`src/rtl/prog_loader_if.sv`:
```
// ---------------------------------------------------------------------------
// prog_loader_if
// Byte-stream handshake between an external byte source (UART RX or a test
// harness) and the boot loader.
//
// Signals
//   in_valid  source -> loader  in_byte holds a valid byte
//   in_byte   source -> loader  stream byte
//   in_ready  loader -> source  loader accepts a byte this cycle
//
// Modports
//   master  the byte source (drives in_valid/in_byte)
//   slave   the loader (drives in_ready)
// ---------------------------------------------------------------------------
interface prog_loader_if;
   logic       in_valid;
   logic [7:0] in_byte;
   logic       in_ready;

   modport master (
      output in_valid,
      output in_byte,
      input  in_ready
   );

   modport slave (
      input  in_valid,
      input  in_byte,
      output in_ready
   );
endinterface

```
`src/rtl/prog_loader.sv`:
```
// ---------------------------------------------------------------------------
// prog_loader
// Byte-stream boot loader. Receives LEN_HI, LEN_LO (N, big-endian), then N
// {HI, LO} instruction words, then a checksum byte. Each word is written to
// program memory as it completes. The CPU is held in halt until the whole
// image has arrived and the XOR of every byte (length and checksum included)
// is zero.
//
// Parameters
//   ADDR_W     program memory byte-address width
//   BASE_ADDR  byte address of the first instruction word
//   MAX_WORDS  largest accepted word count; a larger count is an error
//
// Ports
//   clk            rising-edge clock
//   rst            asynchronous reset, active low
//   start          one-cycle pulse, aborts any load and restarts at LEN_HI
//   stream         byte-stream handshake (slave side)
//   pm_write_en    program memory write strobe, one cycle per word
//   pm_address     byte address of the word being written
//   pm_write_data  instruction word {HI, LO}
//   cpu_hold       holds the core halted; low only once the image is verified
//   done           image loaded and verified
//   error          checksum or length failure
//   words_loaded   words written in the current load
// ---------------------------------------------------------------------------
module prog_loader #(
   parameter int                ADDR_W    = 16,
   parameter logic [ADDR_W-1:0] BASE_ADDR = '0,
   parameter int                MAX_WORDS = 256
) (
   input  logic              clk,
   input  logic              rst,
   input  logic              start,
   prog_loader_if.slave      stream,
   output logic              pm_write_en,
   output logic [ADDR_W-1:0] pm_address,
   output logic [15:0]       pm_write_data,
   output logic              cpu_hold,
   output logic              done,
   output logic              error,
   output logic [15:0]       words_loaded
);

   localparam logic [15:0] MAX_N = 16'(MAX_WORDS);

   typedef enum logic [2:0] {
      S_LEN_HI,
      S_LEN_LO,
      S_DATA_HI,
      S_DATA_LO,
      S_CHECK,
      S_DONE,
      S_ERROR
   } state_t;

   state_t            state;
   logic [7:0]        xor_acc;
   logic [7:0]        len_hi;
   logic [7:0]        hi_byte;
   logic [15:0]       word_total;

   logic              ready;
   logic              accept;
   logic [7:0]        xor_next;
   logic [15:0]       len_value;
   logic [ADDR_W-1:0] word_address;

   // The loader only listens while a stream is in progress; a start pulse
   // masks ready so a byte arriving together with start is never consumed.
   assign ready           = (state inside {S_LEN_HI, S_LEN_LO, S_DATA_HI,
                                           S_DATA_LO, S_CHECK}) && !start;
   assign stream.in_ready = ready;
   assign accept          = stream.in_valid && ready;

   assign xor_next  = xor_acc ^ stream.in_byte;
   assign len_value = {len_hi, stream.in_byte};

   // Address of the word about to be written; words_loaded is still the
   // 0-based index of that word. Wraps silently at 2^ADDR_W.
   assign word_address = BASE_ADDR + ADDR_W'({words_loaded, 1'b0});

   // Stream parser, word writer and status outputs. All outputs are
   // registered; pm_write_en is cleared every cycle so it pulses once per
   // completed word. start takes priority over any byte acceptance.
   always_ff @(posedge clk or negedge rst) begin
      if (!rst) begin
         state         <= S_LEN_HI;
         xor_acc       <= 8'h00;
         len_hi        <= 8'h00;
         hi_byte       <= 8'h00;
         word_total    <= 16'h0000;
         pm_write_en   <= 1'b0;
         pm_address    <= BASE_ADDR;
         pm_write_data <= 16'h0000;
         cpu_hold      <= 1'b1;
         done          <= 1'b0;
         error         <= 1'b0;
         words_loaded  <= 16'h0000;
      end else begin
         pm_write_en <= 1'b0;
         if (start) begin
            state        <= S_LEN_HI;
            xor_acc      <= 8'h00;
            words_loaded <= 16'h0000;
            done         <= 1'b0;
            error        <= 1'b0;
            cpu_hold     <= 1'b1;
         end else if (accept) begin
            xor_acc <= xor_next;
            case (state)
               S_LEN_HI: begin
                  len_hi <= stream.in_byte;
                  state  <= S_LEN_LO;
               end
               S_LEN_LO: begin
                  word_total <= len_value;
                  if (len_value == 16'h0000) begin
                     state <= S_CHECK;
                  end else if (len_value > MAX_N) begin
                     state    <= S_ERROR;
                     error    <= 1'b1;
                     cpu_hold <= 1'b1;
                  end else begin
                     state <= S_DATA_HI;
                  end
               end
               S_DATA_HI: begin
                  hi_byte <= stream.in_byte;
                  state   <= S_DATA_LO;
               end
               S_DATA_LO: begin
                  pm_write_en   <= 1'b1;
                  pm_address    <= word_address;
                  pm_write_data <= {hi_byte, stream.in_byte};
                  words_loaded  <= words_loaded + 16'd1;
                  if (words_loaded + 16'd1 == word_total) begin
                     state <= S_CHECK;
                  end else begin
                     state <= S_DATA_HI;
                  end
               end
               S_CHECK: begin
                  if (xor_next == 8'h00) begin
                     state    <= S_DONE;
                     done     <= 1'b1;
                     cpu_hold <= 1'b0;
                  end else begin
                     state    <= S_ERROR;
                     error    <= 1'b1;
                     cpu_hold <= 1'b1;
                  end
               end
               default: begin
                  state <= state;
               end
            endcase
         end
      end
   end

endmodule

```
`src/flat_wrapper.sv`:
```
// flat-port wrapper written by rule: the top's interface ports become plain ports
module prog_loader_flat 
#(
   parameter int                ADDR_W    = 16,
   parameter logic [ADDR_W-1:0] BASE_ADDR = '0,
   parameter int                MAX_WORDS = 256
)
  (clk, rst, start, pm_write_en, pm_address, pm_write_data, cpu_hold, done, error, words_loaded, stream_in_valid, stream_in_byte, stream_in_ready);
  prog_loader_if stream_i ();
  input  logic clk;
  input  logic rst;
  input  logic start;
  output logic pm_write_en;
  output logic [ADDR_W-1:0] pm_address;
  output logic [15:0] pm_write_data;
  output logic cpu_hold;
  output logic done;
  output logic error;
  output logic [15:0] words_loaded;
  input wire logic [$bits(stream_i.in_valid)-1:0] stream_in_valid;
  input wire logic [$bits(stream_i.in_byte)-1:0] stream_in_byte;
  output wire logic [$bits(stream_i.in_ready)-1:0] stream_in_ready;
  assign stream_i.in_valid = stream_in_valid;
  assign stream_i.in_byte = stream_in_byte;
  assign stream_in_ready = stream_i.in_ready;
  prog_loader #(.ADDR_W(ADDR_W), .BASE_ADDR(BASE_ADDR), .MAX_WORDS(MAX_WORDS)) u_core (.clk(clk), .rst(rst), .start(start), .stream(stream_i), .pm_write_en(pm_write_en), .pm_address(pm_address), .pm_write_data(pm_write_data), .cpu_hold(cpu_hold), .done(done), .error(error), .words_loaded(words_loaded));
endmodule
```
`config.mk`:
```
export PLATFORM = ihp-sg13g2
export DESIGN_NAME = prog_loader_flat
export DESIGN_NICKNAME = d
export VERILOG_FILES = /design/src/rtl/prog_loader_if.sv /design/src/rtl/prog_loader.sv /design/src/flat_wrapper.sv
export SDC_FILE = /design/constraint.sdc
export NUM_CORES = 1
export LEC_CHECK = 0
export ABC_AREA = 1
export BUFFER_PORTS_ARGS = -buffer_cell sg13g2_buf_1
export CAP_MARGIN = 25
export CORE_ASPECT_RATIO = 0.8
export CORE_UTILIZATION = 51
export CTS_CLUSTER_SIZE = 5
export DETAILED_ROUTE_END_ITERATION = 16
export GPL_ROUTABILITY_DRIVEN = 0
export PLACE_DENSITY = 0.77
export SLEW_MARGIN = 0
export SYNTH_ARGS = -nofsm -noshare
export SYNTH_HDL_FRONTEND = slang
export SYNTH_SLANG_ARGS = --single-unit
export TNS_END_PERCENT = 5
```
`constraint.sdc`:
```
create_clock -name clk -period 1.5 [get_ports clk]
set_input_delay 0.3 -clock clk [delete_from_list [all_inputs] [get_ports clk]]
set_output_delay 0.3 -clock clk [all_outputs]
set_load 0.01 [all_outputs]
```
`ihp-sg13g2_excerpts/config.mk`:
```
# Excerpt of ihp-sg13g2/config.mk
# The design's config.mk overrides what is set with ?=.
export DONT_USE_CELLS += \
sg13g2_lgcp_1 \
sg13g2_sighold \
sg13g2_slgcp_1 \
sg13g2_dfrbp_2
export MIN_ROUTING_LAYER    ?= Metal2
export MAX_ROUTING_LAYER    ?= Metal5
```
`ihp-sg13g2_excerpts/tech.lef`:
```
# Excerpt of ihp-sg13g2/lef/sg13g2_tech.lef
LAYER Metal2
  TYPE ROUTING ;
  DIRECTION VERTICAL ;
  PITCH 0.48 ;
  WIDTH 0.20 ;
END Metal2
LAYER Metal3
  TYPE ROUTING ;
  DIRECTION HORIZONTAL ;
  PITCH 0.42 ;
  WIDTH 0.20 ;
END Metal3
LAYER Metal4
  TYPE ROUTING ;
  DIRECTION VERTICAL ;
  PITCH 0.48 ;
  WIDTH 0.20 ;
END Metal4
LAYER Metal5
  TYPE ROUTING ;
  DIRECTION HORIZONTAL ;
  PITCH 0.42 ;
  WIDTH 0.20 ;
END Metal5
# Excerpt of ihp-sg13g2/lef/sg13g2_stdcell.lef
SITE CoreSite
  CLASS CORE ;
  SIZE 0.48 BY 3.78 ;
END CoreSite
```
`ihp-sg13g2_excerpts/setRC.tcl`:
```
# Excerpt of ihp-sg13g2/setRC.tcl
# Resistance in kohm and capacitance in pF, per um of wire. Final timing uses extracted values instead.
set_layer_rc -layer Metal2 -resistance 2.53519E-03 -capacitance 1.69121E-04
set_layer_rc -layer Metal3 -resistance 1.54329E-03 -capacitance 1.82832E-04
set_layer_rc -layer Metal4 -resistance 6.31424E-04 -capacitance 1.66454E-04
set_layer_rc -layer Metal5 -resistance 6.84051E-04 -capacitance 8.57431E-05
set_wire_rc -signal -resistance 2.07259E-03 -capacitance 1.73072E-04
set_wire_rc -clock -resistance 2.48603E-03 -capacitance 1.44812E-04
```
`ihp-sg13g2_excerpts/cells.lib`:
```
/* Excerpt of the cell library that the flow read, with its values unchanged. Cells: for some kinds
   of gate, the type with the most instances after synthesis of run 1. Some cells of the worst setup
   path after synthesis of run 1 are included. Delay tables are given for some arcs of that path,
   cut to the rows and columns near its slews and loads. Everything else is left out. */
/* ihp-sg13g2/lib/sg13g2_stdcell_typ_1p20V_25C.lib */
library (sg13g2_stdcell_typ_1p20V_25C) {
  delay_model : table_lookup;
  capacitive_load_unit (1,pf);
  leakage_power_unit : "1pW";
  time_unit : "1ns";
  voltage_unit : "1V";
  input_threshold_pct_fall : 50;
  input_threshold_pct_rise : 50;
  nom_temperature : 25;
  nom_voltage : 1.2;
  output_threshold_pct_fall : 50;
  output_threshold_pct_rise : 50;
  slew_lower_threshold_pct_fall : 20;
  slew_lower_threshold_pct_rise : 20;
  slew_upper_threshold_pct_fall : 80;
  slew_upper_threshold_pct_rise : 80;
  operating_conditions (sg13g2_stdcell_typ_1p20V_25C) {
    process : 1;
    temperature : 25;
    voltage : 1.2;
  }
  lu_table_template (TIMING_DELAY_7x7ds1) {
    variable_1 : input_net_transition;
    variable_2 : total_output_net_capacitance;
  }
  cell (sg13g2_dfrbpq_1) {
    area : 48.9888;
    cell_leakage_power : 510.516;
    pin (Q) {
      direction : "output";
      function : "IQ";
      max_capacitance : 0.3;
      timing () {
        related_pin : "CLK";
        timing_sense : non_unate;
        timing_type : rising_edge;
        cell_rise (TIMING_DELAY_7x7ds1) {
          index_1 ("0.0186, 0.0966");
          index_2 ("0.0234, 0.039");
          values ( \
            "0.221556, 0.264872", \
            "0.259702, 0.303134" \
          );
        }
      }
    }
    pin (CLK) {
      direction : "input";
      capacitance : 0.00276968;
    }
    pin (D) {
      direction : "input";
      capacitance : 0.00141962;
    }
    pin (RESET_B) {
      direction : "input";
      capacitance : 0.00508666;
    }
    ff (IQ,IQN) {
      clear : "RESET_B'";
      clocked_on : "CLK";
      next_state : "D";
    }
  }
  cell (sg13g2_inv_1) {
    area : 5.4432;
    cell_leakage_power : 63.0032;
    pin (Y) {
      direction : "output";
      function : "!(A)";
      max_capacitance : 0.3;
    }
    pin (A) {
      direction : "input";
      capacitance : 0.00286745;
    }
  }
  cell (sg13g2_nand2_1) {
    area : 7.2576;
    cell_leakage_power : 81.2456;
    pin (Y) {
      direction : "output";
      function : "!(A*B)";
      max_capacitance : 0.3;
      timing () {
        related_pin : "A";
        timing_sense : negative_unate;
        timing_type : combinational;
        cell_fall (TIMING_DELAY_7x7ds1) {
          index_1 ("0.0186, 0.0966, 0.174");
          index_2 ("0.001, 0.0234");
          values ( \
            "0.0301493, 0.124142", \
            "0.0529312, 0.165599", \
            "0.0657727, 0.201198" \
          );
        }
      }
    }
    pin (A) {
      direction : "input";
      capacitance : 0.00288593;
    }
    pin (B) {
      direction : "input";
      capacitance : 0.00297812;
    }
  }
  cell (sg13g2_nand3_1) {
    area : 9.072;
    pin (Y) {
      direction : "output";
      function : "!(A*B*C)";
      max_capacitance : 0.3;
      timing () {
        related_pin : "A";
        timing_sense : negative_unate;
        timing_type : combinational;
        cell_fall (TIMING_DELAY_7x7ds1) {
          index_1 ("0.0186, 0.0966");
          index_2 ("0.001, 0.0234");
          values ( \
            "0.0439296, 0.180243", \
            "0.0694206, 0.217081" \
          );
        }
      }
    }
    pin (A) {
      direction : "input";
      capacitance : 0.00287977;
    }
    pin (B) {
      direction : "input";
      capacitance : 0.00300949;
    }
    pin (C) {
      direction : "input";
      capacitance : 0.00297917;
    }
  }
  cell (sg13g2_nand4_1) {
    area : 10.8864;
    pin (Y) {
      direction : "output";
      function : "!(A*B*C*D)";
      max_capacitance : 0.3;
      timing () {
        related_pin : "A";
        timing_sense : negative_unate;
        timing_type : combinational;
        cell_fall (TIMING_DELAY_7x7ds1) {
          index_1 ("0.0186, 0.0966, 0.174");
          index_2 ("0.001, 0.0234, 0.039");
          values ( \
            "0.0571422, 0.23621, 0.358715", \
            "0.0832838, 0.269501, 0.392465", \
            "0.101703, 0.302745, 0.426483" \
          );
        }
      }
    }
    pin (A) {
      direction : "input";
      capacitance : 0.00287103;
    }
    pin (B) {
      direction : "input";
      capacitance : 0.00301034;
    }
    pin (C) {
      direction : "input";
      capacitance : 0.00302907;
    }
    pin (D) {
      direction : "input";
      capacitance : 0.00299934;
    }
  }
  cell (sg13g2_nor3_2) {
    area : 16.3296;
    pin (Y) {
      direction : "output";
      function : "!(A+B+C)";
      max_capacitance : 0.6;
      timing () {
        related_pin : "C";
        timing_sense : negative_unate;
        timing_type : combinational;
        cell_rise (TIMING_DELAY_7x7ds1) {
          index_1 ("0.0186, 0.0966, 0.174, 0.3294");
          index_2 ("0.001, 0.0468, 0.078");
          values ( \
            "0.0462979, 0.253526, 0.390759", \
            "0.0695274, 0.282839, 0.420789", \
            "0.0837911, 0.313448, 0.451341", \
            "0.103388, 0.372808, 0.514885" \
          );
        }
      }
    }
    pin (A) {
      direction : "input";
      capacitance : 0.00575969;
    }
    pin (B) {
      direction : "input";
      capacitance : 0.0057518;
    }
    pin (C) {
      direction : "input";
      capacitance : 0.00557185;
    }
  }
  cell (sg13g2_o21ai_1) {
    area : 9.072;
    cell_leakage_power : 126.64;
    pin (Y) {
      direction : "output";
      function : "!((A1+A2)*B1)";
      max_capacitance : 0.3;
    }
    pin (A1) {
      direction : "input";
      capacitance : 0.00337155;
    }
    pin (A2) {
      direction : "input";
      capacitance : 0.0033406;
    }
    pin (B1) {
      direction : "input";
      capacitance : 0.00320963;
    }
  }
}
```
* Yosys cells after proc, flatten, opt, wreduce, memory -nomap -nowiden
Cells that the tools add are included.
** Word-level totals
- Register bits after elaboration :: 94
- Input bits :: 12
** Operators by class
- Order comparisons :: 1
- Eq/ne operators :: 8
- Mux-type cells :: 29
- Add/sub/neg operators :: 1
- Reductions and logical operators :: 22
- Bitwise logic cells :: 2
** Operators with widths (number)
- $mux 16 :: 3
- $add 16x1->16 const B :: 1
- $eq 16x16->1 :: 1
- $gt 16x9->1 const B :: 1
- $logic_not 16->1 :: 1
- $mux 8 :: 2
- $mux 1 :: 15
- $mux 3 :: 5
- $pmux 3 s5 :: 1
- $reduce_and 3->1 :: 5
- $ne 3x3->1 const B :: 3
- $logic_not 8->1 :: 1
- $reduce_bool 2->1 :: 4
- $xor 8x8->8 :: 1
- $eq 3x2->1 const B :: 2
- $reduce_bool 6->1 :: 1
- $reduce_and 5->1 :: 1
- $reduce_bool 5->1 :: 1
- $pmux 1 s2 :: 2
- $reduce_and 2->1 :: 2
- $reduce_and 4->1 :: 1
- $eq 3x1->1 const B :: 1
- $eq 3x3->1 const B :: 1
- $logic_not 3->1 :: 1
- other kinds (5) :: 6

* Depth between registers and ports, before layout
Gate-level depths: netlist of run 1.
- Depth after elaboration :: 6
- Mapped depth :: 19
- Mapped depth without buffers :: 19

* Worst setup path after synthesis of run 1
No wires, ideal clock.
- Kind :: reg-to-reg
- Start point :: register u_core.words_loaded[0]
- End point :: register u_core.state[1]
- Buffers on the path :: 0
- Path slack :: -0.093 ns
- Stages on the path, launching flop included :: 14
- Arrival time :: 1.473 ns
- Cell sequence :: dfrbpq_1 -> nand2_2 -> nor3_2 -> nand4_1 -> nor3_2 -> nand4_1 -> nor3_2 -> nand2_2 -> nand2_1 -> nand3_1 -> nand2_2 -> nand3_1 -> nand2_1 -> nand2_1
** On the way
- Longest elaborated chain between the ends :: 6
** Ends and longest elaborated chain
- start: declaration :: RTL line prog_loader.sv:42 : output logic [15:0] words_loaded
- start signal: assignment :: RTL line prog_loader.sv:136 : words_loaded <= words_loaded + 16'd1;
- $add 16x1->16 :: RTL line prog_loader.sv:137 : if (words_loaded + 16'd1 == word_total) begin
- $eq 16x16->1 :: RTL line prog_loader.sv:137
- $mux 3 :: RTL line prog_loader.sv:137
- $pmux 3 s5 :: RTL line prog_loader.sv:111 : case (state)
- $mux 3 :: RTL line prog_loader.sv:109 : end else if (accept) begin
- $mux 3 :: RTL line prog_loader.sv:102 : if (start) begin
- end signal: assignment :: RTL line prog_loader.sv:155 : state <= state;
- end: declaration :: RTL line prog_loader.sv:57 : state_t state;
No other way between the ends. The select of a mux whose other input is x is not followed.
A chain may end at the register's enable or synchronous reset.

* Final worst setup path of run 1
- Start point :: register u_core.words_loaded[1]
- End point :: register u_core.state[2]
The elaborated chain is that of the path after synthesis.

* Cells and area after synthesis of run 1, for the excerpt's cell types
** Cells by type
- nand2_1 :: number 122, area of all instances 885.4 um2
- dfrbpq_1 :: number 94, area of all instances 4604.9 um2
- o21ai_1 :: number 75, area of all instances 680.4 um2
- inv_1 :: number 43, area of all instances 234.1 um2
- nand3_1 :: number 19, area of all instances 172.4 um2
- nand4_1 :: number 10, area of all instances 108.9 um2
- nor3_2 :: number 4, area of all instances 65.3 um2
- other types (21) :: number 96, area of all instances 1092.2 um2
- total :: number 463, area of all instances 7843.6 um2

* Cell delays on the worst setup path before layout of run 1
No wires, ideal clock.
** Launch
- Kind :: reg-to-reg
- Clock arrival at the launching flip-flop :: 0.0000 ns
** Arc by arc
- dfrbpq_1 :: timing arc CLK->Q, edges rise->rise, input transition 0.0000 ns, load capacitance 0.0389 pF, arc delay 0.2555 ns
- nand2_2 :: timing arc A->Y, edges rise->fall, input transition 0.1652 ns, load capacitance 0.0111 pF, arc delay 0.0906 ns
- nor3_2 :: timing arc C->Y, edges fall->rise, input transition 0.0688 ns, load capacitance 0.0088 pF, arc delay 0.0970 ns
- nand4_1 :: timing arc A->Y, edges rise->fall, input transition 0.0975 ns, load capacitance 0.0111 pF, arc delay 0.1676 ns
- nor3_2 :: timing arc C->Y, edges fall->rise, input transition 0.1629 ns, load capacitance 0.0080 pF, arc delay 0.1166 ns
- nand4_1 :: timing arc A->Y, edges rise->fall, input transition 0.1068 ns, load capacitance 0.0140 pF, arc delay 0.1945 ns
- nor3_2 :: timing arc C->Y, edges fall->rise, input transition 0.1923 ns, load capacitance 0.0115 pF, arc delay 0.1399 ns
- nand2_2 :: timing arc A->Y, edges rise->fall, input transition 0.1307 ns, load capacitance 0.0112 pF, arc delay 0.0831 ns
- nand2_1 :: timing arc A->Y, edges fall->rise, input transition 0.0635 ns, load capacitance 0.0059 pF, arc delay 0.0516 ns
- nand3_1 :: timing arc A->Y, edges rise->fall, input transition 0.0474 ns, load capacitance 0.0055 pF, arc delay 0.0814 ns
- nand2_2 :: timing arc B->Y, edges fall->rise, input transition 0.0737 ns, load capacitance 0.0062 pF, arc delay 0.0507 ns
- nand3_1 :: timing arc B->Y, edges rise->fall, input transition 0.0366 ns, load capacitance 0.0028 pF, arc delay 0.0706 ns
- nand2_1 :: timing arc A->Y, edges fall->rise, input transition 0.0543 ns, load capacitance 0.0029 pF, arc delay 0.0387 ns
- nand2_1 :: timing arc A->Y, edges rise->fall, input transition 0.0296 ns, load capacitance 0.0014 pF, arc delay 0.0352 ns
** At the end point
- Arrival time :: 1.4729 ns
- Data required time :: 1.3798 ns
- Path slack :: -0.0931 ns

==> impl_metrics.env, run 1 <==
export IMPL_synth_area_leaders="dfrbpq_1 (59%), nand2_1 (11%), o21ai_1 (8.7%)"
export IMPL_dieArea_mm2=0.02534
export IMPL_tns_ns=-0.5176
export IMPL_dpl_cell_area_mm2=0.008961
export IMPL_critical_path_max_fanout=4
export IMPL_max_freq_ghz=0.5801
export IMPL_status="complete, but fails checks"
export IMPL_numCtsBuffers=17
export IMPL_finalInstanceArea_mm2=0.009529
export IMPL_cp_arrival_ns=1.94
export IMPL_gr_total_overflow=0
export IMPL_antenna_found_initial=0
export IMPL_yosys_warnings=1
export IMPL_postSynthCellCount=463
export IMPL_start_kind="flip-flop"
export IMPL_dpl_cell_count=606
export IMPL_synthFlopType="dfrbpq_1"
export IMPL_hp_class="in -> reg"
export IMPL_firstDrtPassIters=4
export IMPL_postCtsHoldBufs=0
export IMPL_synth_seq_cells=94
export IMPL_wl_metal2_mm=8.121
export IMPL_worst_pin_slew_ns=0.2414
export IMPL_period_share=1.149
export IMPL_hold_viol_final=0
export IMPL_grt_max_degree=17
export IMPL_post_drt_via_cell_ratio=5.666
export IMPL_synthToLayoutAreaGrowth_pct=21.49
export IMPL_ys_types=28
export IMPL_die_x_um=173.7
export IMPL_rrSetupSlack_ns=-0.22
export IMPL_p_leak_nw=372.4
export IMPL_cap_violations=0
export IMPL_io_pins=65
export IMPL_port_buffers=63
export IMPL_path_class="reg -> reg"
export IMPL_drv_fanout=1
export IMPL_setup_ws_ns=-0.2239
export IMPL_synth_area_mm2=0.007844
export IMPL_num_vias=3626
export IMPL_diodes=0
export IMPL_final_util=0.6513
export IMPL_post_route_min_period_ns=1.724
export IMPL_max_slew_margin=0.9037
export IMPL_avgSynthCellArea_um2=16.94
export IMPL_fin_cells=640
export IMPL_cts_root_buf="buf_4"
export IMPL_seq_area_frac_synth=0.5871
export IMPL_h_tree_depth=4
export IMPL_synth_area_leader_cell="dfrbpq_1"
export IMPL_die_h_um=145.9
export IMPL_clock_sink_count=94
export IMPL_tap_cells=0
export IMPL_final_nets=640
export IMPL_ir_worst_vdd_uv=4907
export IMPL_core_area_mm2=0.01463
export IMPL_grt_first_pass_wirelength_mm=24.20
export IMPL_rsz0062_at_grt="yes"
export IMPL_start_util=0.5361
export IMPL_fin_skew_ns=0.004377
export IMPL_violations="fanout limit, setup timing"
export IMPL_drt_drc_violations_left=0
export IMPL_ant_nets=0
export IMPL_multi_input_area_mm2=0.002849
export IMPL_wl_mm=14.81
export IMPL_cp_data_required_time_ns=1.72
export IMPL_cts_buffer_depth=2
export IMPL_rows=28
export IMPL_clock_latency_ns=0.34
export IMPL_wl_per_cell_um=23.14
export IMPL_tritoncts="built"
export IMPL_cp_end_kind="flip-flop"
export IMPL_power_density_mw_per_mm2=718.5
export IMPL_synthesis_nets=475
export IMPL_fillCellCount=723
export IMPL_dp_hpwl_mm=11.61
export IMPL_final_layout_size_suffix_gt1_frac=0.1031
export IMPL_power_mw=6.846
export IMPL_first_iter_violations=195
export IMPL_wl_metal3_mm=6.431
export IMPL_track_usage=0.08116
export IMPL_register_area_mm2=0.004610
export IMPL_drv_slew=0
export IMPL_grt_pass1_vias=3794
export IMPL_netlist_area_leader_share=0.5871
export IMPL_clkTransAtPathRegs_ns=0.04
export IMPL_routed_wl_metal4_um=255
export IMPL_setup_violations=4
## worst max-delay path, stage by stage, from the launching register on
cell,delay [ns]
dfrbpq_2,0.21
nand2_2,0.07
nor3_2,0.11
nand4_1,0.13
buf_2,0.12
nor3_2,0.09
nand4_1,0.12
buf_4,0.12
nor3_2,0.11
nand2_2,0.10
nand2_2,0.06
nand3_1,0.12
nand2_2,0.08
nand4_1,0.13
nand2_1,0.05
## area by class of cell
type	count	share of cell area
tie	1	0.0007616
clock buffer	29	0.05027
inverter	47	0.03027
multi-input combinational	305	0.2989
timing repair buffer	162	0.1348
sequential	94	0.4838
clock inverter	2	0.001142
## synthesized netlist by cell type, types with 4 or more instances
library cell,n
nand2_1,122
dfrbpq_1,94
o21ai_1,75
inv_1,43
nand3_1,19
buf_1,15
xnor2_1,15
nor2_1,14
mux2_1,11
nand4_1,10
xor2_1,7
a21oi_1,6
nand2_2,5
nand2b_1,5
nor3_2,4
## where the power goes
part | internal (mW) | switching [mW]
clock network | 0.898 | 0.633
logic | 0.384 | 0.485
registers | 4.21 | 0.233
total | 5.50 | 1.35
## flip-flops by register name, summed over array words and instances (netlist names)
signal                flops
u_core.xor_acc            8
u_core.done               1
u_core.cpu_hold           1
u_core.len_hi             8
u_core.state              3
u_core.pm_write_en        1
u_core.words_loaded      16
u_core.word_total        16
u_core.hi_byte            8
u_core.error              1
u_core.pm_address        15
u_core.pm_write_data     16
## worst paths after layout
| path | start | endpoint | depth (start not counted) |
|---|---|---|---|
| max in group asynchronous | rst | u_core.pm_write_data[6]$_DFFE_PN0P_ | 3 |
| worst min register to register | u_core.pm_address[13]$_DFFE_PN0P_ | u_core.pm_address[13]$_DFFE_PN0P_ | 2 |
| worst max register to register | u_core.words_loaded[1]$_DFFE_PN0P_ | u_core.state[2]$_DFFE_PN0P_ | 14 |
| worst min-delay path | stream_in_byte[1] | u_core.xor_acc[1]$_DFFE_PN0P_ | 3 |
| worst max-delay path | u_core.words_loaded[1]$_DFFE_PN0P_ | u_core.state[2]$_DFFE_PN0P_ | 14 |
| min in group asynchronous | rst | u_core.cpu_hold$_DFFE_PN1P_ | 1 |
## cell families after synthesis
logic type / after synthesis / synth area share
xor gates and xnor gates: 22 / 0.04071
AOI/OAI and AO/OA: 85 / 0.09969
and+or+nand+nor: 187 / 0.1936
other: 1 / 0.0009253
muxes: 11 / 0.02545
buffers and inverters: 63 / 0.05251
DFF: 94 / 0.5871
## routing by layer
layer   global-route usage  part of all wire
Metal2              0.2060              0.55
Metal5                   0                 0
Metal3              0.1274              0.43
Metal4           0.0007172             0.017
## stage by stage
stage | setup WS (ns) | hold WS [ns]
after floorplan | -0.05423 | 0.2676
after global placement | -0.07251 | 0.2749
after detailed placement | -0.2217 | 0.2790
after CTS | -0.1767 | 0.2180
after global routing | -0.3278 | 0.2271
final | -0.2239 | 0.2284
## repair_timing
action / CTS / global route
setup endpoints to repair: 3 / 47
setup buffers: 2 / 2
pin swaps: 3 / 7
gates resized for setup: 4 / 11
## cell usage in the layout, fill, tap and decap left out, drive strengths merged
| cell type | Yosys | routed |
|---|---|---|
| a21o | 2 | 2 |
| a21oi | 6 | 6 |
| a22oi | 2 | 2 |
| and4 | 1 | 1 |
| buf | 16 | 191 |
| dfrbpq | 94 | 94 |
| inv | 47 | 49 |
| mux2 | 11 | 11 |
| nand2 | 127 | 127 |
| nand2b | 5 | 5 |
| nand3 | 19 | 19 |
| nand4 | 10 | 10 |
| nor2 | 15 | 15 |
| nor2b | 3 | 3 |
| nor3 | 6 | 6 |
| nor4 | 1 | 1 |
| o21ai | 75 | 75 |
| tielo | 1 | 1 |
| xnor2 | 15 | 15 |
| xor2 | 7 | 7 |
No activity file was read; power rests on OpenSTA's default activity.
==> run 2: changes to the inputs <==
--- a/config.mk
+++ b/config.mk
@@ -9,11 +9,11 @@
 export BUFFER_PORTS_ARGS = -buffer_cell sg13g2_buf_1
 export CAP_MARGIN = 25
 export CORE_ASPECT_RATIO = 0.8
-export CORE_UTILIZATION = 51
+export CORE_UTILIZATION = 60
 export CTS_CLUSTER_SIZE = 5
 export DETAILED_ROUTE_END_ITERATION = 16
 export GPL_ROUTABILITY_DRIVEN = 0
-export PLACE_DENSITY = 0.77
+export PLACE_DENSITY_LB_ADDON = 0.12
 export SLEW_MARGIN = 0
 export SYNTH_ARGS = -nofsm -noshare
 export SYNTH_HDL_FRONTEND = slang
==> constraint.sdc (replaced) <==
create_clock -name clk -period 2.05 [get_ports clk]
set_input_delay 0.41 -clock clk [delete_from_list [all_inputs] [get_ports clk]]
set_output_delay 0.41 -clock clk [all_outputs]
set_load 0.01 [all_outputs]
==> run 2 against run 1 <==
Against the previous run: the flow finishes with violations (fanout limit); cell count fell by 10%; die area decreased by 12%; fmax down 8.2%; largest power group unchanged; critical path depth decreased by 2; sequential share of layout area up 3.2 points; register-to-register slack better by 0.40 ns; clock power fell by 33%; core utilization up 6.3 points; wire length decreased by 6.5%; clock skew rose by 0.00055 ns.
==> impl_metrics.env, run 2 (synthesis results as in run 1) <==
export IMPL_wl_metal2_mm=7.153
export IMPL_fin_skew_ns=0.004925
export IMPL_crit_path_frequent_cell="nand2_1"
export IMPL_tns_ns=0
export IMPL_wl_per_cell_um=24.07
export IMPL_clock_sink_count=94
export IMPL_power_mw=4.897
export IMPL_final_common_cell="nand2_1"
export IMPL_whs_ns=0.2850
export IMPL_path_cells="nand3_1, nor3_1, nand4_1, nor3_2, nand4_1, nand2_1, nand2_1, nand2_1, nand3_1, nor2b_2, nand4_1, nand2_1"
export IMPL_numCtsBuffers=17
export IMPL_wl_mm=13.84
export IMPL_final_cell_mix="nand2_1 (122), buf_1 (104), dfrbpq_1 (94)"
export IMPL_rows=26
export IMPL_track_usage=0.08475
export IMPL_die_h_um=137.3
export IMPL_die_x_um=162.8
export IMPL_tritoncts="built"
export IMPL_p_leak_nw=269.0
export IMPL_rsz0062_at_grt="no"
export IMPL_postCtsHoldBufs=0
export IMPL_hp_class="reg -> reg"
export IMPL_post_drt_via_cell_ratio=5.976
export IMPL_dieArea_mm2=0.02235
export IMPL_tap_cells=0
export IMPL_clock_latency_ns=0.34
export IMPL_cts_buffer_depth=2
export IMPL_largest_registers="u_core.pm_write_data: 16 flops, u_core.word_total: 16 flops, u_core.words_loaded: 16 flops"
export IMPL_diodes=0
export IMPL_violations="fanout limit"
export IMPL_dp_hpwl_mm=10.86
export IMPL_final_nets=587
export IMPL_io_pins=65
export IMPL_rrSetupSlack_ns=0.17
export IMPL_drv_slew=0
export IMPL_grt_pass1_vias=3556
export IMPL_min_from="u_core.pm_address[4]$_DFFE_PN0P_"
export IMPL_status="complete, but fails checks"
export IMPL_gr_total_overflow=0
export IMPL_power_density_mw_per_mm2=548.5
export IMPL_fillCellCount=592
export IMPL_period_share=0.9161
export IMPL_clkTransAtPathRegs_ns=0.03
export IMPL_start_kind="flip-flop"
export IMPL_cp_data_required_time_ns=2.27
export IMPL_final_layout_size_suffix_gt1_frac=0.06435
export IMPL_num_vias=3436
export IMPL_routed_wl_metal4_um=311
export IMPL_crit_slowest_cell="dfrbpq_1"
export IMPL_max_slew_margin=0.8736
export IMPL_first_iter_violations=245
export IMPL_post_route_min_period_ns=1.878
export IMPL_core_area_mm2=0.01250
export IMPL_cp_slowest_stage_delay_ns=0.29
export IMPL_cp_end_kind="flip-flop"
export IMPL_r2r_end="u_core.state[2]$_DFFE_PN0P_"
export IMPL_critical_path_max_fanout=8
export IMPL_ir_worst_vdd_uv=8838
export IMPL_cpLargestDelayFamily="simple AND/OR/NAND/NOR gates"
export IMPL_setup_violations=0
export IMPL_cap_violations=0
export IMPL_synthToLayoutAreaGrowth_pct=13.83
export IMPL_reg2reg_from="u_core.words_loaded[0]$_DFFE_PN0P_"
export IMPL_whs_endpoint="u_core.pm_address[4]$_DFFE_PN0P_"
export IMPL_start_util=0.6274
export IMPL_ant_nets=0
export IMPL_firstDrtPassIters=4
export IMPL_port_buffers=63
export IMPL_grt_max_degree=17
export IMPL_worst_pin_slew_ns=0.3170
export IMPL_wl_metal3_mm=6.373
export IMPL_drt_drc_violations_left=0
export IMPL_hold_depth=2
export IMPL_cp_arrival_ns=2.09
export IMPL_h_tree_depth=4
export IMPL_path_class="reg -> reg"
export IMPL_worstRegToRegCells=12
export IMPL_max_freq_ghz=0.5325
export IMPL_drv_fanout=1
export IMPL_cts_root_buf="buf_4"
export IMPL_antenna_found_initial=0
export IMPL_hold_viol_final=0
export IMPL_final_util=0.7142
export IMPL_grt_first_pass_wirelength_mm=21.98
export IMPL_crit_buf_inv=0
run 2: stage by stage:
step                      worst slack [ns]  std cells  instance area, µm²
after floorplan                     0.4569        463                7844
after global placement              0.2831        554                8504
after detailed placement            0.1141        554                8504
after CTS                           0.1081        573                8907
after global routing               0.02176        575                8929
final                               0.1719        575                8929
run 2: worst max path at each step:
stage / from / endpoint / slack [ns] / depth (start not counted)
floorplan: u_core.words_loaded[0]$_DFFE_PN0P_ / u_core.state[1]$_DFFE_PN0P_ / 0.46 / 13
global placement: u_core.words_loaded[0]$_DFFE_PN0P_ / u_core.state[1]$_DFFE_PN0P_ / 0.28 / 13
detailed placement: u_core.words_loaded[0]$_DFFE_PN0P_ / u_core.state[2]$_DFFE_PN0P_ / 0.11 / 11
CTS: u_core.words_loaded[0]$_DFFE_PN0P_ / u_core.state[2]$_DFFE_PN0P_ / 0.11 / 11
global route: u_core.words_loaded[0]$_DFFE_PN0P_ / u_core.state[2]$_DFFE_PN0P_ / 0.02 / 12
finish: u_core.words_loaded[0]$_DFFE_PN0P_ / u_core.state[2]$_DFFE_PN0P_ / 0.17 / 12
run 2: cell type report:
| cell class | instances | area, µm² | area share |
|---|---|---|---|
| Sequential cell | 94 | 4605 | 0.5157 |
| Multi-Input combinational cell | 305 | 2820 | 0.3158 |
| Timing Repair Buffer | 109 | 805.6 | 0.09023 |
| Clock buffer | 17 | 391.9 | 0.04389 |
| Inverter | 47 | 288.5 | 0.03231 |
| Clock inverter | 2 | 10.89 | 0.001219 |
| Tie cell | 1 | 7.258 | 0.0008128 |
run 2: timing repair:
item                                    4_1_cts  5_1_grt
resized for setup                             0        0
endpoints found under the setup margin        0        2
setup buffers                                 0        2
run 2: layer usage:
metal | GRT usage | share of wire | up-vias
Metal5 | 0 | 0 | -
Metal3 | 0.1392 | 0.46 | 69
Metal4 | 0.0003993 | 0.022 | 0
Metal1 | - | - | 1809
Metal2 | 0.2056 | 0.52 | 1558
run 2: worst min-delay path: cells and delay by family, from the launching register on:
kind             cells  cell delay (ns)
AO/OA/AOI/OAI        1             0.04
flip-flops           1             0.18
AND/OR/NAND/NOR      1             0.04
run 2: power breakdown:
group | internal (mW) | total (mW) | switching (mW)
logic | 0.270 | 0.612 | 0.342
registers | 3.08 | 3.25 | 0.172
clock network | 0.591 | 1.03 | 0.440
==> run 3: changes to the inputs <==
--- a/config.mk
+++ b/config.mk
@@ -9,7 +9,7 @@
 export BUFFER_PORTS_ARGS = -buffer_cell sg13g2_buf_1
 export CAP_MARGIN = 25
 export CORE_ASPECT_RATIO = 0.8
-export CORE_UTILIZATION = 60
+export CORE_UTILIZATION = 57
 export CTS_CLUSTER_SIZE = 5
 export DETAILED_ROUTE_END_ITERATION = 16
 export GPL_ROUTABILITY_DRIVEN = 0
==> constraint.sdc (replaced) <==
create_clock -name clk -period 2 [get_ports clk]
set_input_delay 0.4 -clock clk [delete_from_list [all_inputs] [get_ports clk]]
set_output_delay 0.4 -clock clk [all_outputs]
set_load 0.01 [all_outputs]
==> run 3 against run 2 <==
Against the previous run: the run still ends with fanout limit unresolved; first-iteration DRC count is 35% lower; global-route usage is 0.34 points lower; non-clock buffer count is 1 higher; sequential cell count stayed put; wire length is 3.8% lower; highest routed layer unchanged; core utilization is 4.3 points lower; cell count is 0.17% higher; worst hold slack hardly changed; via count is 1.4% lower; sequential share of layout area is 0.052 points lower.
==> impl_metrics.env, run 3 (synthesis results as in run 1) <==
export IMPL_die_h_um=139.9
export IMPL_max_freq_ghz=0.5507
export IMPL_antenna_found_initial=0
export IMPL_hp_class="reg -> reg"
export IMPL_first_iter_violations=160
export IMPL_clock_power_share=0.212
export IMPL_path_cells="nand3_1, nor3_1, nand4_1, buf_2, nor3_2, nand4_1, buf_2, nand2_1, nand2_1, nand2_1, nand3_1, nor2b_2, nand3_1, nand2_1, nand2_1"
export IMPL_intPower_mw=4.043
export IMPL_firstDrtPassIters=4
export IMPL_hold_depth=2
export IMPL_min_from="u_core.pm_address[12]$_DFFE_PN0P_"
export IMPL_cp_arrival_ns=2.04
export IMPL_setup_violations=0
export IMPL_cp_data_required_time_ns=2.22
export IMPL_clkTransAtPathRegs_ns=0.04
export IMPL_wl_per_cell_um=23.12
export IMPL_cpLargestDelayFamily="simple AND/OR/NAND/NOR gates"
export IMPL_power_mw=5.002
export IMPL_ir_worst_vdd_uv=7326
export IMPL_rows=27
export IMPL_p_comb_frac=0.123
export IMPL_critical_path_max_fanout=8
export IMPL_routed_wl_metal4_um=354
export IMPL_hold_viol_final=0
export IMPL_tap_cells=0
export IMPL_dieArea_mm2=0.02325
export IMPL_cts_buffer_depth=2
export IMPL_p_leak_nw=319.4
export IMPL_crit_buf_inv=2
export IMPL_final_nets=588
export IMPL_tritoncts="built"
export IMPL_power_frac_seq=0.665
export IMPL_wl_metal3_mm=6.372
export IMPL_period_share=0.9079
export IMPL_power_density_mw_per_mm2=559.7
export IMPL_wl_metal2_mm=6.591
export IMPL_crit_slowest_cell="dfrbpq_1"
export IMPL_tns_ns=0
export IMPL_p_sw_frac=0.1916
export IMPL_cp_end_kind="flip-flop"
export IMPL_core_area_mm2=0.01333
export IMPL_synthToLayoutAreaGrowth_pct=13.95
export IMPL_fillCellCount=657
export IMPL_h_tree_depth=4
export IMPL_num_vias=3388
export IMPL_grt_max_degree=17
export IMPL_fin_skew_ns=0.008438
export IMPL_numCtsBuffers=17
export IMPL_status="complete, but fails checks"
export IMPL_whs_endpoint="u_core.pm_address[12]$_DFFE_PN0P_"
export IMPL_postCtsHoldBufs=0
export IMPL_max_slew_margin=0.8584
export IMPL_drt_drc_violations_left=0
export IMPL_final_cell_mix="nand2_1 (122), buf_1 (104), dfrbpq_1 (94)"
export IMPL_rrSetupSlack_ns=0.18
export IMPL_largest_registers="u_core.pm_write_data: 16 flops, u_core.word_total: 16 flops, u_core.words_loaded: 16 flops"
export IMPL_final_common_cell="nand2_1"
export IMPL_track_usage=0.08133
export IMPL_worstRegToRegCells=15
export IMPL_crit_path_frequent_cell="nand2_1"
export IMPL_wl_mm=13.32
export IMPL_r2r_end="u_core.state[1]$_DFFE_PN0P_"
export IMPL_drv_slew=0
export IMPL_reg2reg_from="u_core.words_loaded[0]$_DFFE_PN0P_"
export IMPL_clock_sink_count=94
export IMPL_ant_nets=0
export IMPL_start_kind="flip-flop"
export IMPL_clock_latency_ns=0.34
export IMPL_drv_fanout=1
export IMPL_post_drt_via_cell_ratio=5.882
export IMPL_cts_root_buf="buf_4"
export IMPL_grt_first_pass_wirelength_mm=21.77
export IMPL_top_layer="Metal4"
export IMPL_start_util=0.5886
export IMPL_final_util=0.6708
export IMPL_grt_pass1_vias=3544
export IMPL_gr_total_overflow=0
export IMPL_cp_slowest_stage_delay_ns=0.28
export IMPL_setup_ws_ns=0.1842
export IMPL_dp_hpwl_mm=10.20
export IMPL_final_layout_size_suffix_gt1_frac=0.06597
export IMPL_cap_violations=0
export IMPL_diodes=0
export IMPL_post_route_min_period_ns=1.816
export IMPL_cts_resized=0
export IMPL_worst_pin_slew_ns=0.3552
export IMPL_die_x_um=166.2
export IMPL_switchingPower_mw=0.9584
export IMPL_io_pins=65
export IMPL_pre_cts_slack_ns=0.1555
export IMPL_violations="fanout limit"
export IMPL_port_buffers=63
export IMPL_path_class="reg -> reg"
## run 3: changes by cell type in the layout (fill, tap and decap cells not counted), sizes merged
cell | previous run | this run
buf | 126 | 127
## run 3: area by class of cell
cell class / count / area [µm²] / share of cell area
Clock inverter: 2 / 10.89 / 0.001218
Timing Repair Buffer: 110 / 814.7 / 0.09115
Inverter: 47 / 288.5 / 0.03228
Multi-Input combinational cell: 305 / 2820 / 0.3155
Tie cell: 1 / 7.258 / 0.0008120
Clock buffer: 17 / 391.9 / 0.04385
Sequential cell: 94 / 4605 / 0.5152
## run 3: power groups by stage
stage / clock, mW / sequential [mW] / combinational, mW
2_1_floorplan: 0 / 3.33 / 0.401
4_1_cts: 1.08 / 3.33 / 0.624
3_5_place_dp: 0 / 3.36 / 0.621
5_1_grt: 1.15 / 3.36 / 0.705
6_report: 1.06 / 3.33 / 0.616
3_3_place_gp: 0 / 3.35 / 0.604
## run 3: stage by stage
| step | hold slack, ns | std cells | instance area (µm²) |
|---|---|---|---|
| CTS | 0.2909 | 573 | 8905 |
| floorplan | 0.2676 | 463 | 7844 |
| finish | 0.2845 | 576 | 8938 |
| global route | 0.3049 | 576 | 8938 |
| detailed placement | 0.2800 | 554 | 8502 |
| global placement | 0.2753 | 554 | 8502 |
## run 3: layer usage
metal / up-vias / GRT usage
Metal3: 62 / 0.1383
Metal4: 0 / 0
Metal5: - / 0
Metal1: 1814 / -
Metal2: 1512 / 0.1935
## run 3: how the worst max path moves through the flow
stage,from,endpoint,slack [ns],cells past startpoint
after floorplan,u_core.words_loaded[0]$_DFFE_PN0P_,u_core.state[1]$_DFFE_PN0P_,0.41,13
after CTS,u_core.words_loaded[0]$_DFFE_PN0P_,u_core.state[1]$_DFFE_PN0P_,0.14,13
final,u_core.words_loaded[0]$_DFFE_PN0P_,u_core.state[1]$_DFFE_PN0P_,0.18,15
after global placement,u_core.words_loaded[0]$_DFFE_PN0P_,u_core.state[1]$_DFFE_PN0P_,0.24,12
after global routing,u_core.words_loaded[0]$_DFFE_PN0P_,u_core.state[1]$_DFFE_PN0P_,-0.02,15
after detailed placement,u_core.words_loaded[0]$_DFFE_PN0P_,u_core.state[1]$_DFFE_PN0P_,0.16,13
## run 3: timing repair
action | in CTS | in global routing
endpoints found under the setup margin | 0 | 2
endpoints found under the hold margin | 0 | 0
setup buffers | 0 | 3
## run 3: tightest hold or removal path, cell delays in order, from the launching register on
cell and delay [ns]:
dfrbpq_1 0.17, nand2_1 0.04, o21ai_1 0.04
